`src/rtl/uart_tx_fifo.sv`:
```
// Buffered UART transmitter: ready/valid FIFO feeding a start/data/parity/stop framer.
// Define UART_TX_BREAK_EN to add the tx_break input and the line-break generator.
module uart_tx_fifo #(
  parameter int DATA_BITS  = 8,
  parameter int FIFO_DEPTH = 4
) (
  input  logic                          clk,
  input  logic                          rst_n,
  input  logic                          baud_tick,
  input  logic                          s_valid,
  output logic                          s_ready,
  input  logic [DATA_BITS-1:0]          s_data,
  input  logic [1:0]                    parity_mode,
  input  logic                          stop2,
`ifdef UART_TX_BREAK_EN
  input  logic                          tx_break,
`endif
  output logic                          tx_line,
  output logic                          tx_busy,
  output logic [$clog2(FIFO_DEPTH):0]   fifo_level
);

  localparam int AW = $clog2(FIFO_DEPTH);
  localparam int LW = AW + 1;
  localparam int CW = $clog2(DATA_BITS);
  localparam logic [LW-1:0] FULL_LVL = LW'(FIFO_DEPTH);
  localparam logic [CW-1:0] LAST_BIT = CW'(DATA_BITS - 1);

  localparam logic [2:0] S_IDLE   = 3'd0;
  localparam logic [2:0] S_START  = 3'd1;
  localparam logic [2:0] S_DATA   = 3'd2;
  localparam logic [2:0] S_PARITY = 3'd3;
  localparam logic [2:0] S_STOP1  = 3'd4;
  localparam logic [2:0] S_STOP2  = 3'd5;
`ifdef UART_TX_BREAK_EN
  localparam logic [2:0] S_BREAK  = 3'd6;
`endif

  logic [DATA_BITS-1:0] mem [FIFO_DEPTH];
  logic [AW-1:0]        wr_ptr, rd_ptr;
  logic [LW-1:0]        count, count_n;
  logic                 push, pop, empty;

  logic [2:0]           state, state_n;
  logic                 tx_n, launch;
  logic [DATA_BITS-1:0] shift;
  logic [CW-1:0]        bit_cnt;
  logic                 par_en_q, par_bit_q, stop2_q;

  assign empty      = (count == '0);
  assign s_ready    = (count != FULL_LVL);
  assign push       = s_valid && s_ready;
  assign fifo_level = count;
  assign count_n    = count + LW'(push) - LW'(pop);

  always_ff @(posedge clk) begin
    if (push) mem[wr_ptr] <= s_data;
  end

  always_ff @(posedge clk or negedge rst_n) begin
    if (!rst_n) begin
      wr_ptr <= '0;
      rd_ptr <= '0;
      count  <= '0;
    end else begin
      if (push) wr_ptr <= wr_ptr + AW'(1);
      if (pop)  rd_ptr <= rd_ptr + AW'(1);
      count <= count_n;
    end
  end

  // Every frame start (from IDLE or at end of frame) funnels through `launch`,
  // so break requests and back-to-back pops are decided in one place.
  always_comb begin
    state_n = state;
    tx_n    = tx_line;
    pop     = 1'b0;
    launch  = 1'b0;
    if (baud_tick) begin
      case (state)
        S_IDLE:  launch = 1'b1;
        S_START: begin
          tx_n    = shift[0];
          state_n = S_DATA;
        end
        S_DATA: begin
          if (bit_cnt == LAST_BIT) begin
            tx_n    = par_en_q ? par_bit_q : 1'b1;
            state_n = par_en_q ? S_PARITY : S_STOP1;
          end else begin
            tx_n = shift[0];
          end
        end
        S_PARITY: begin
          tx_n    = 1'b1;
          state_n = S_STOP1;
        end
        S_STOP1: begin
          if (stop2_q) begin
            tx_n    = 1'b1;
            state_n = S_STOP2;
          end else begin
            launch = 1'b1;
          end
        end
        S_STOP2: launch = 1'b1;
`ifdef UART_TX_BREAK_EN
        S_BREAK: begin
          if (!tx_break) begin
            tx_n    = 1'b1;
            state_n = S_IDLE;
          end
        end
`endif
        default: begin
          tx_n    = 1'b1;
          state_n = S_IDLE;
        end
      endcase
      if (launch) begin
`ifdef UART_TX_BREAK_EN
        if (tx_break) begin
          tx_n    = 1'b0;
          state_n = S_BREAK;
        end else
`endif
        if (!empty) begin
          pop     = 1'b1;
          tx_n    = 1'b0;
          state_n = S_START;
        end else begin
          tx_n    = 1'b1;
          state_n = S_IDLE;
        end
      end
    end
  end

  always_ff @(posedge clk or negedge rst_n) begin
    if (!rst_n) begin
      state     <= S_IDLE;
      tx_line   <= 1'b1;
      tx_busy   <= 1'b0;
      shift     <= '0;
      bit_cnt   <= '0;
      par_en_q  <= 1'b0;
      par_bit_q <= 1'b0;
      stop2_q   <= 1'b0;
    end else begin
      state   <= state_n;
      tx_line <= tx_n;
      tx_busy <= (state_n != S_IDLE) || (count_n != '0);
      if (pop) begin
        shift     <= mem[rd_ptr];
        bit_cnt   <= '0;
        par_en_q  <= (parity_mode == 2'b01) || (parity_mode == 2'b10);
        par_bit_q <= (^mem[rd_ptr]) ^ (parity_mode == 2'b10);
        stop2_q   <= stop2;
      end else if (baud_tick && (state == S_START || state == S_DATA)) begin
        shift <= shift >> 1;
        if (state == S_DATA) bit_cnt <= bit_cnt + CW'(1);
      end
    end
  end

endmodule

```
`config.mk`:
```
export PLATFORM = asap7
export DESIGN_NAME = uart_tx_fifo
export DESIGN_NICKNAME = d
export VERILOG_FILES = /design/src/rtl/uart_tx_fifo.sv
export SDC_FILE = /design/constraint.sdc
export NUM_CORES = 1
export LEC_CHECK = 0
export ABC_AREA = 1
export BUFFER_PORTS_ARGS = -buffer_cell BUFx2_ASAP7_75t_R
export CELL_PAD_IN_SITES_DETAIL_PLACEMENT = 0
export CELL_PAD_IN_SITES_GLOBAL_PLACEMENT = 2
export CORE_AREA = 1.2 1.2 13.6 13.8
export CORNER = WC
export DETAILED_ROUTE_END_ITERATION = 7
export DIE_AREA = 0 0 14.8 15
export PLACE_DENSITY = 0.62
export RECOVER_POWER = 25
export SLEW_MARGIN = 5
export SYNTH_ARGS = -nofsm -noshare
export SYNTH_HDL_FRONTEND = slang
export SYNTH_SLANG_ARGS = --single-unit
```
`constraint.sdc`:
```
# times in ps, capacitances in fF
create_clock -name clk -period 871 [get_ports clk]
set_clock_uncertainty 15 [all_clocks]
set_input_delay 174.2 -clock clk [delete_from_list [all_inputs] [get_ports clk]]
set_output_delay 174.2 -clock clk [all_outputs]
set_load 1 [all_outputs]
```
==> out/results.txt, run 1 <==
Outcome: completed
Seq/Total Area, Yosys: 0.425
First-pass GRT wire length: 1.26 mm
Vias per std cell: 5.63
Die Width: 14.8 µm
Synth cell types: 33
Final min period: 624 ps
Vias in the first global route: 2499
Final antenna-violating net count: 0
Area Overhead vs Synth: 11.5%
Area of the multi-input gates: 22.6 µm²
Worst EP required: 921 ps
Slew @ Worst Pin: 242 ps
Cell Area, Synth: 45.1 µm²
Worst Hold Launch: tx_line
CTS tree: built
GRT Total Usage: 0.0465
Final WL: 786 µm
Synthesized area per cell: 0.140 µm²
# hold bufs at CTS: 0
Final GP Congestion: 0.501
Largest net degree at the start of global routing: 27
Startpoint Class: register
Setup repair bufs after CTS: 0
Share of cells above drive strength 1: 0.248
Synth Warn #: 1
Worst Path Max Fanout: 4
VDD IR-drop max: 1.20 mV
Clock transition at the registers of the reported paths: 30 ps
Slew Viols, Final: 0
Final setup vio count: 0
Post-CTS resize count: 0
Final setup TNS: 0 ps
Die Span Y: 15 µm
Hold depth: 1
Register bit total from synthesis: 58
Clock latency on the worst-skew pair: 89 ps
Crit Reg-Reg Startpoint: state[0]
Worst Hold Path EP: tx_line
DRC: 0
FF-to-FF End: tx_busy
H-tree depth: 3
Worst-case clock buffer depth: 2
IO buf count: 20
Layout Nets: 382
Hold Violations, Final: 0
Antenna fix cells: 0
IO Pins: 21
Fin crit share: 0.716
Filler instances: 768
Dpl cells: 447
Half-perimeter wire length after placement: 545 µm
Slew HR: 0.245
Via count: 2609
GR Overflow Total: 0
Min-Delay Path Class: register to register
Worst EP arrival: 674 ps
Worst Setup End Kind: register
Register area: 19.2 µm²
Core ar.: 153 µm²
Maximum clock frequency: 1.60 GHz
Clk sinks: 58
Drt wl/cell: 1.70 µm
Syn Inst Count: 323
Iteration-0 DRC Markers: 26
Pre-antenna DRT Iters: 4
RSZ-0062 raised after global routing: false
R2R setup slack: 247 ps
Num CTS Buffers: 9
Static leakage: 459 nW
Floorplan row count: 46
Fin cells: 463
R2R depth: 13
Initial Util: 0.295
Max Cap Viol: 0
DIE AREA: 222 µm²
PwrDens: 8340 nW/µm²
Clk root buf: BUFx4
Setup CP Type: register to register
per-layer routing:
metal	up-vias	routed length (µm)	global-route usage	part of all wire
M1	1091	-	-	-
M2	1432	358	0.105	0.46
M3	65	372	0.0862	0.47
M4	21	36	0.0201	0.046
M5	0	19	0.0164	0.024
M6	0	0	0	0
M7	-	0	0	0
power by group:
part | total [mW] | switching (mW) | internal [mW] | leakage (nW)
clock | 0.0455 | 0.0222 | 0.0232 | 25.9
sequential | 0.142 | 0.0275 | 0.114 | 163
combinational | 0.232 | 0.115 | 0.116 | 271
cells by family after synthesis:
logic type / count (synthesis) / synth area share
buffers and inverters: 43 / 0.0721
DFF: 58 / 0.425
AOI/OAI and AO/OA: 86 / 0.198
adders and majority gates: 1 / 0.00453
and+or+nand+nor: 117 / 0.238
xor gates and xnor gates: 17 / 0.0614
other: 1 / 0.000970
worst max-delay path by stage:
| stage | startpoint | endpoint | slack [ps] | depth (start not counted) |
|---|---|---|---|---|
| global placement | baud_tick | tx_busy | 187 | 12 |
| CTS | state[0] | tx_busy | 247 | 13 |
| finish | state[0] | tx_busy | 247 | 13 |
| detailed placement | baud_tick | tx_busy | 186 | 12 |
| global route | state[0] | tx_busy | 222 | 13 |
| floorplan | baud_tick | tx_busy | 186 | 13 |
critical path, cell delays in order (launching register included):
cell         delay, ps
DFFASRHQNx1        111
INVx1               37
OR3x1               40
NAND3x1             26
OR3x1               63
XOR2x2              51
AND2x2              33
FAx1                34
XOR2x2              51
XOR2x2              54
NOR3x1              24
NAND2x1             24
NOR2x1              19
NAND2x1             18
synthesized netlist by cell type:
master,number,share of area
BUFx6f,2,0.0065
XOR2x2,14,0.050
BUFx8,1,0.0039
OR3x1,5,0.0097
BUFx4f,1,0.0026
XOR2x1,3,0.012
INVx2,4,0.0052
NOR2x1,68,0.13
INVx11,1,0.0042
NAND2x2,1,0.0032
BUFx12f,2,0.012
BUFx2,8,0.013
OAI22x1,4,0.013
OA211x2,2,0.0052
AND2x2,6,0.012
OR2x2,2,0.0039
NAND3x1,1,0.0036
NOR3x1,2,0.0071
AND3x1,4,0.0078
DFFHQNx1,32,0.21
NAND2x1,24,0.047
OAI21x1,19,0.049
TIEHIx1,1,0.00097
AO21x1,33,0.064
BUFx3,2,0.0039
NOR2x2,3,0.0097
OR5x1,1,0.0026
AOI21x1,7,0.018
FAx1,1,0.0045
AOI22x1,1,0.0032
INVx1,22,0.021
OA21x2,20,0.045
DFFASRHQNx1,26,0.22
state kept, by name (all words and copies together), names as in the netlist, 2 cells and up:
| name | count |
|---|---|
| bit_cnt | 3 |
| fifo_level | 3 |
| mem | 32 |
| rd_ptr | 2 |
| shift | 8 |
| state | 3 |
| wr_ptr | 2 |
layout make-up:
cell class	count	area share
Tie cell	26	0.0226
Multi-Input combinational cell	221	0.450
Sequential cell	58	0.382
Timing Repair Buffer	23	0.0333
Clock inverter	2	0.00290
Inverter	27	0.0275
Clock buffer	14	0.0290
Tap cell	92	0.0533
metrics by stage:
step           cell area [µm²]  utilization  setup slack, ps  total power [mW]  hold slack (ps)
6_report                  50.3        0.329              247             0.419             67.7
5_1_grt                   50.3        0.329              222             0.439             71.0
4_1_cts                   50.3        0.329              247             0.425             69.5
3_5_place_dp              48.7        0.318              186             0.379             69.7
3_3_place_gp              48.7        0.318              187             0.378             68.0
2_1_floorplan             46.2            -              186             0.363             64.6
cell usage in the layout (no fill, tap or decap):
master | netlist | layout
NOR2x1 | 68 | 68
AO21x1 | 33 | 33
DFFHQNx1 | 32 | 32
DFFASRHQNx1 | 26 | 26
TIEHIx1 | 1 | 26
BUFx2 | 8 | 26
NAND2x1 | 24 | 24
INVx1 | 22 | 22
OA21x2 | 20 | 20
OAI21x1 | 19 | 19
XOR2x2 | 14 | 14
BUFx4 | 0 | 9
AOI21x1 | 7 | 7
AND2x2 | 6 | 6
OR3x1 | 5 | 5
INVx2 | 4 | 4
AND3x1 | 4 | 4
OAI22x1 | 4 | 4
NOR2x2 | 3 | 3
XOR2x1 | 3 | 3
OA211x2 | 2 | 2
NOR3x1 | 2 | 2
OR2x2 | 2 | 2
INVx3 | 0 | 2
NAND2x2 | 1 | 1
NAND3x1 | 1 | 1
OR5x1 | 1 | 1
AOI22x1 | 1 | 1
INVx11 | 1 | 1
FAx1 | 1 | 1
BUFx10 | 0 | 1
BUFx4f | 1 | 1
Note: power is estimated with default switching activity, not from simulation.
==> inputs of run 2 (changes only) <==
--- a/config.mk
+++ b/config.mk
@@ -5,15 +5,15 @@
 export SDC_FILE = /design/constraint.sdc
 export NUM_CORES = 1
 export LEC_CHECK = 0
-export ABC_AREA = 1
+export ABC_AREA = 0
 export BUFFER_PORTS_ARGS = -buffer_cell BUFx2_ASAP7_75t_R
 export CELL_PAD_IN_SITES_DETAIL_PLACEMENT = 0
 export CELL_PAD_IN_SITES_GLOBAL_PLACEMENT = 2
-export CORE_AREA = 1.2 1.2 13.6 13.8
+export CORE_AREA = 1.2 1.2 13.9 14.1
 export CORNER = WC
 export DETAILED_ROUTE_END_ITERATION = 7
-export DIE_AREA = 0 0 14.8 15
-export PLACE_DENSITY = 0.62
+export DIE_AREA = 0 0 15.1 15.3
+export PLACE_DENSITY = 0.64
 export RECOVER_POWER = 25
 export SLEW_MARGIN = 5
 export SYNTH_ARGS = -nofsm -noshare
==> constraint.sdc (replaced) <==
# times in ps, capacitances in fF
create_clock -name clk -period 500 [get_ports clk]
set_clock_uncertainty 15 [all_clocks]
set_input_delay 100 -clock clk [delete_from_list [all_inputs] [get_ports clk]]
set_output_delay 100 -clock clk [all_outputs]
set_load 1 [all_outputs]
==> run 2 against run 1 <==
The flow now finishes with violations (setup timing). Sequential power increased by 69%. Sequential share of layout area decreased by 4.2 points. Worst hold slack got worse by 44 ps.
==> out/results.txt, run 2 <==
Outcome: complete, but fails checks
Violated checks: setup timing
Switching share of power: 0.362 (-0.0319)
Worst Path Max Fanout: 3 (-1)
Worst-case clock buffer depth: 2 (unchanged)
Commonest non-fill, non-tap cell in the layout: BUFx2
Top post-synthesis cells by area: DFFASRHQNx1 21%, DFFHQNx1 20%, AO21x1 8.2%
Num CTS Buffers: 9 (unchanged)
Half-perimeter wire length after placement: 626 µm (+15%)
Max Cap Viol: 0 (unchanged)
Layout Nets: 430 (+13%)
Drt wl/cell: 1.72 µm (+1.0%)
Via count: 3062 (+17%)
Final min period: 590 ps (-33.1 ps)
Most frequent cells in the layout: 56 x BUFx2, 44 x AO21x1, 34 x INVx1, 34 x NOR2x1, 32 x DFFHQNx1
Utilization after layout: 0.352 (+0.0233)
DRC: 0 (unchanged)
Die Width: 15.1 µm (+2.0%)
Synthesized area per cell: 0.143 µm² (+2.4%)
Floorplan row count: 47 (+2.2%)
Placed cell areas: 53.7 µm² (+10%)
Final antenna-violating net count: 0 (unchanged)
IO buf count: 20 (unchanged)
Crit Reg-Reg Startpoint: state[0]
CP max-delay cell: DFFASRHQNx1
Die Span Y: 15.3 µm (+2.0%)
Syn Inst Count: 330 (+2.2%)
Worst path bufs/invs: 1 (unchanged)
Vias per std cell: 5.97 (+5.9%)
Register with the most flip-flops: mem
Switching pwr: 0.281 mW (+70%)
Post-synth top area share: 0.209 (-0.00972)
VDD IR-drop max: 2.64 mV (+120%)
Top FF cell, synth: DFFHQNx1
Most frequent CP cell: XNOR2x2
Reg power frac: 0.309 (-0.030)
# hold bufs at CTS: 0 (unchanged)
Register bit total from synthesis: 58 (unchanged)
CP max stage delay: 96 ps (-16 ps)
Clk sinks: 58 (unchanged)
Final setup vio count: 3 (+3)
GRT Total Usage: 0.0500 (+0.00356)
Synth Warn #: 1 (unchanged)
Filler instances: 793 (+3.3%)
Core ar.: 160 µm² (+4.9%)
Worst EP required: 573 ps (-348 ps)
CP cell instances: INVx1 -> OR3x1 -> OA211x2 -> NAND2x2 -> XNOR2x2 -> AND2x4 -> FAx1 -> XNOR2x2 -> XNOR2x2 -> OR4x1 -> OR3x1
Synth cell types: 32 (-3.0%)
Antenna fix cells: 0 (unchanged)
Biggest registers after layout: mem x32, shift x8
Initial Util: 0.294 (-0.000586)
Clock latency on the worst-skew pair: 91 ps (+2 ps)
Clock transition at the registers of the reported paths: 34 ps (+4 ps)
Crit path max-delay family: simple AND/OR/NAND/NOR gates
First-pass GRT wire length: 1.42 mm (+13%)
Worst EP arrival: 663 ps (-11 ps)
Worst hold slack: 23.5 ps (-44.2 ps)
Share of cells above drive strength 1: 0.387 (+0.139)
Maximum clock frequency: 1.69 GHz (+5.6%)
Cell Area, Synth: 47.2 µm² (+4.7%)
Crit path launch: state[0]
Iteration-0 DRC Markers: 34 (+31%)
Slew Viols, Final: 0 (unchanged)
Logic pwr share: 0.587 (+0.034)
Slew @ Worst Pin: 181 ps (-61.0 ps)
Seq/Total Area, Yosys: 0.407 (-0.0189)
H-tree depth: 3 (unchanged)
Hold Violations, Final: 0 (unchanged)
CTS tree: built
DIE AREA: 231 µm² (+4.1%)
FF-to-FF End: tx_busy
Slew HR: 0.435 (+0.191)
Startpoint Class: register
Vias in the first global route: 2868 (+15%)
IO Pins: 21 (unchanged)
Area Overhead vs Synth: 19.6%
Pre-CTS setup slack: -112 ps (-298 ps)
Min-Delay Path Class: primary input to asynchronous set/reset pin
Final WL: 880 µm (+12%)
Pre-antenna DRT Iters: 4 (unchanged)
Max reg flops: 32 (unchanged)
Post-synth ARST share: 0.448 (unchanged)
Post-synth top cells: 44 x AO21x1, 35 x INVx1, 35 x NOR2x1, 32 x DFFHQNx1, 26 x DFFASRHQNx1
Critical Path Stages: 11 (-2)
R2R depth: 11 (-2)
Internal power: 0.494 mW (+95%)
RSZ-0062 raised after global routing: true
Post-route setup slack: -90.4 ps (-338 ps)
R2R setup slack: -90 ps (-338 ps)
GR Overflow Total: 0 (unchanged)
PwrDens: 13700 nW/µm² (+65%)
Clock network fraction of total power: 0.104 (-0.004)
Clk root buf: BUFx4
Fin crit share: 1.18 (+0.465)
Largest net degree at the start of global routing: 27 (unchanged)
Final GP Congestion: 0.521 (+4.1%)
Post-route cell area: 56.5 µm² (+12%)
Setup CP Type: register to register
Count leader, synth: AO21x1
Synth area leader: DFFASRHQNx1
Static leakage: 562 nW (+22%)
Worst Setup End Kind: register
[run 2: changes by cell type after synthesis, moves of 9 or more]
| cell | change |
|---|---|
| AO211x2 | +14 |
| OAI21x1 | -15 |
| NAND2x1 | -10 |
| OA21x2 | -13 |
| AO21x1 | +11 |
| INVx1 | +13 |
| XOR2x2 | -12 |
| XNOR2x2 | +9 |
| OA211x2 | +18 |
| NOR2x1 | -33 |
[run 2: layout make-up]
type,instances,area [µm²],area share
flip-flops and latches,58,19.2,0.340
tie cells,26,1.14,0.0201
clock inverters,3,0.190,0.00336
repair buffers,69,5.67,0.100
multi-input cells,214,24.4,0.432
clock buffers,13,1.43,0.0253
well taps,94,2.74,0.0485
inverters,36,1.71,0.0302
[run 2: through the flow]
stage	std cells	total power [mW]	TNS, ps
floorplan	355	0.617	-230
global placement	489	0.680	-138
detailed placement	489	0.682	-159
CTS	513	0.774	-500
global route	513	0.812	-169
finish	513	0.775	-118
[run 2: kinds of logic (layout without fill, tap and decap cells)]
family / Yosys count / in the layout / share of synthesized area
other cells: 1 / 26 / 0.000927
xor+xnor: 12 / 12 / 0.0411
simple gates: 96 / 96 / 0.190
fa+ha+maj: 1 / 1 / 0.00432
compound gates: 104 / 105 / 0.273
flops: 58 / 58 / 0.407
buf+inv: 58 / 121 / 0.0837
[run 2: power groups by stage]
stage / sequential, mW / clock, mW / combinational [mW]
floorplan: 0.242 / 0 / 0.374
global placement: 0.243 / 0 / 0.436
detailed placement: 0.243 / 0 / 0.439
CTS: 0.240 / 0.0818 / 0.453
global route: 0.244 / 0.0860 / 0.482
finish: 0.240 / 0.0804 / 0.455
[run 2: repair_timing]
action,CTS,global route
resized for setup,7,7
pin swaps,14,2
endpoints found under the setup margin,4,13
cloned,0,1
setup buffers,9,3
[run 2: how the worst max path moves through the flow]
stage	endpoint	slack, ps
2_1_floorplan	tx_busy	-138
3_3_place_gp	tx_busy	-105
3_5_place_dp	tx_busy	-112
4_1_cts	tx_busy	-89
5_1_grt	tx_busy	-107
6_report	tx_busy	-90
[run 2: metal layers]
| metal | wire length [µm] | up-vias | global-route usage |
|---|---|---|---|
| M7 | 0 | - | 0 |
| M6 | 0 | 0 | 0 |
| M5 | 25 | 0 | 0.0180 |
| M4 | 44 | 23 | 0.0193 |
| M3 | 412 | 95 | 0.0925 |
| M2 | 398 | 1686 | 0.115 |
| M1 | - | 1258 | - |
==> inputs of run 3 (changes only) <==
--- a/config.mk
+++ b/config.mk
@@ -6,14 +6,14 @@
 export NUM_CORES = 1
 export LEC_CHECK = 0
 export ABC_AREA = 0
-export BUFFER_PORTS_ARGS = -buffer_cell BUFx2_ASAP7_75t_R
+export BUFFER_PORTS_ARGS = -buffer_cell BUFx4_ASAP7_75t_R
 export CELL_PAD_IN_SITES_DETAIL_PLACEMENT = 0
 export CELL_PAD_IN_SITES_GLOBAL_PLACEMENT = 2
 export CORE_AREA = 1.2 1.2 13.9 14.1
 export CORNER = WC
 export DETAILED_ROUTE_END_ITERATION = 7
 export DIE_AREA = 0 0 15.1 15.3
-export PLACE_DENSITY = 0.64
+export PLACE_DENSITY = 0.7
 export RECOVER_POWER = 25
 export SLEW_MARGIN = 5
 export SYNTH_ARGS = -nofsm -noshare
==> run 3 against run 2 <==
The run still ends with setup timing unresolved. Count of clock-buffer cells in the layout stayed put. Critical endpoint unchanged. Combinational power decreased by 4%. Clock power up 7.6%. Global-route usage down 0.27 points. Utilization shrank 0.091 points. First-iteration DRC count increased by 62%. Sequential cell count stayed put. Routed wire length is 6.6% lower. Cell count is 1.4% lower.
==> out/results.txt, run 3 (same netlist as run 2, synthesis figures left out) <==
Outcome: complete, but fails checks
Violated checks: setup timing
GR Overflow Total: 0 (unchanged)
PwrDens: 13600 nW/µm² (-1.3%)
Iteration-0 DRC Markers: 55 (+62%)
Antenna fix cells: 0 (unchanged)
VDD IR-drop max: 2.92 mV (+11%)
Register with the most flip-flops: mem
# hold bufs at CTS: 0 (unchanged)
Commonest non-fill, non-tap cell in the layout: AO21x1
Switching pwr: 0.274 mW (-2.4%)
Floorplan row count: 47 (unchanged)
Final antenna-violating net count: 0 (unchanged)
Vias in the first global route: 2903 (+1.2%)
H-tree depth: 3 (unchanged)
DRC: 0 (unchanged)
Worst-case clock buffer depth: 2 (unchanged)
DR WL M3: 382 µm (-7.3%)
Core ar.: 160 µm² (unchanged)
Pre-antenna DRT Iters: 2 (-2)
Reg power frac: 0.314 (+0.005)
Max reg flops: 32 (unchanged)
Final setup TNS: -120 ps (-2.30 ps)
Max Cap Viol: 0 (unchanged)
Biggest registers after layout: mem x32, shift x8
Slew HR: 0.443 (+0.00734)
Final min period: 594 ps (+3.99 ps)
Clk sinks: 58 (unchanged)
First-pass GRT wire length: 1.38 mm (-3.0%)
Most frequent cells in the layout: 44 x AO21x1, 35 x NOR2x1, 34 x INVx1
Area of the multi-input gates: 24.1 µm² (-1.1%)
Layout Nets: 423 (-1.6%)
Area Overhead vs Synth: 19.3%
Internal power: 0.489 mW (-1.0%)
DIE AREA: 231 µm² (unchanged)
Largest net degree at the start of global routing: 27 (unchanged)
Via count: 3030 (-1.0%)
IO Pins: 21 (unchanged)
Half-perimeter wire length after placement: 600 µm (-4.2%)
CTS tree: built
Worst Path Max Fanout: 3 (unchanged)
Worst Setup End Kind: register
Startpoint Class: register
M2 wire length: 374 µm (-6.0%)
Hold Violations, Final: 0 (unchanged)
Slew @ Worst Pin: 178 ps (-2.35 ps)
Logic pwr share: 0.572 (-0.015)
Switching share of power: 0.359 (-0.00317)
Utilization after layout: 0.351 (-0.000909)
Static leakage: 564 nW (+0.42%)
WL M4: 40 µm (-9.1%)
Maximum clock frequency: 1.68 GHz (-0.67%)
Worst EP arrival: 663 ps (about the same)
Filler instances: 775 (-2.3%)
R2R depth: 11 (unchanged)
Clock network fraction of total power: 0.113 (+0.009)
Setup CP Type: register to register
Worst EP required: 569 ps (-4 ps)
GRT Total Usage: 0.0474 (-0.00267)
Min-Delay Path Class: primary input to asynchronous set/reset pin
Post-route setup slack: -94.4 ps (-3.99 ps)
Slew Viols, Final: 0 (unchanged)
Final WL: 822 µm (-6.6%)
Final setup vio count: 3 (unchanged)
Clock transition at the registers of the reported paths: 31 ps (-3 ps)
Clk root buf: BUFx4
Fin crit share: 1.19 (+0.00798)
Drt wl/cell: 1.62 µm (-5.3%)
RSZ-0062 raised after global routing: true
Vias per std cell: 5.99 (+0.32%)
Die Width: 15.1 µm (unchanged)
Die Span Y: 15.3 µm (unchanged)
Share of cells above drive strength 1: 0.371 (-0.0153)
IO buf count: 20 (unchanged)
Register area: 19.2 µm² (unchanged)
Initial Util: 0.294 (unchanged)
Final GP Congestion: 0.514 (-1.5%)
Num CTS Buffers: 9 (unchanged)
Clock latency on the worst-skew pair: 90 ps (about the same)
## run 3: changes by cell type in the layout (fill, tap and decap cells not counted), moves of 2 or more
cell and change:
BUFx6f +3, BUFx2 -24, INVx4 +2, BUFx8 +2
BUFx3 -3, BUFx4 +19
## run 3: final cells by class
cell class | instances | share of cell area
Tap cell | 94 | 0.0487
Clock buffer | 13 | 0.0274
Timing Repair Buffer | 63 | 0.101
Sequential cell | 58 | 0.341
Inverter | 36 | 0.0293
Clock inverter | 3 | 0.00440
Tie cell | 26 | 0.0202
Multi-Input combinational cell | 213 | 0.428
## run 3: through the flow
stage / worst slack [ps] / hold WS (ps) / power [mW] / cells / instance area (µm²)
6_report: -94.4 / 22.4 / 0.763 / 506 / 56.3
3_5_place_dp: -100 / 67.6 / 0.677 / 488 / 54.2
3_3_place_gp: -89.6 / 67.1 / 0.675 / 488 / 54.2
5_1_grt: -115 / 22.8 / 0.799 / 506 / 56.3
4_1_cts: -99.1 / 5.95 / 0.768 / 506 / 56.3
2_1_floorplan: -138 / 42.2 / 0.617 / 355 / 48.7
## run 3: what timing repair did
| action | 4_1_cts | 5_1_grt |
|---|---|---|
| setup endpoints to repair | 10 | 9 |
| gates resized for setup | 3 | 2 |
| setup buffers | 2 | 1 |
| pin swaps | 2 | 1 |
## run 3: worst max-delay path: stages (launching register included)
cell	delay (ps)
DFFASRHQNx1	96
INVx1	22
OR3x1	44
OA211x2	60
NAND2x2	23
XNOR2x2	58
AND2x4	30
FAx1	34
XNOR2x2	64
XNOR2x2	42
OR4x1	58
OR3x1	43
## run 3: metal layers
layer  vias up  track usage  part of all wire
M1        1243            -                 -
M2        1691        0.110              0.45
M3          74       0.0877              0.46
M4          22       0.0179             0.049
M5           0       0.0169             0.030
M6           0            0                 0
M7           -            0                 0
## run 3: final timing paths
path                          start       end  slack (ps)
setup / recovery           state[0]   tx_busy         -94
hold / removal                rst_n  par_en_q          22
setup reg to reg           state[0]   tx_busy         -94
hold reg to reg             tx_line   tx_line          67
max in group asynchronous     rst_n   tx_line         363
min in group clk              stop2   stop2_q          36
## run 3: power by group through the flow
stage	Sequential (mW)	Combinational [mW]	Clock [mW]
2_1_floorplan	0.242	0.374	0
3_3_place_gp	0.243	0.431	0
3_5_place_dp	0.243	0.434	0
4_1_cts	0.240	0.440	0.0882
5_1_grt	0.244	0.463	0.0921
6_report	0.240	0.437	0.0865
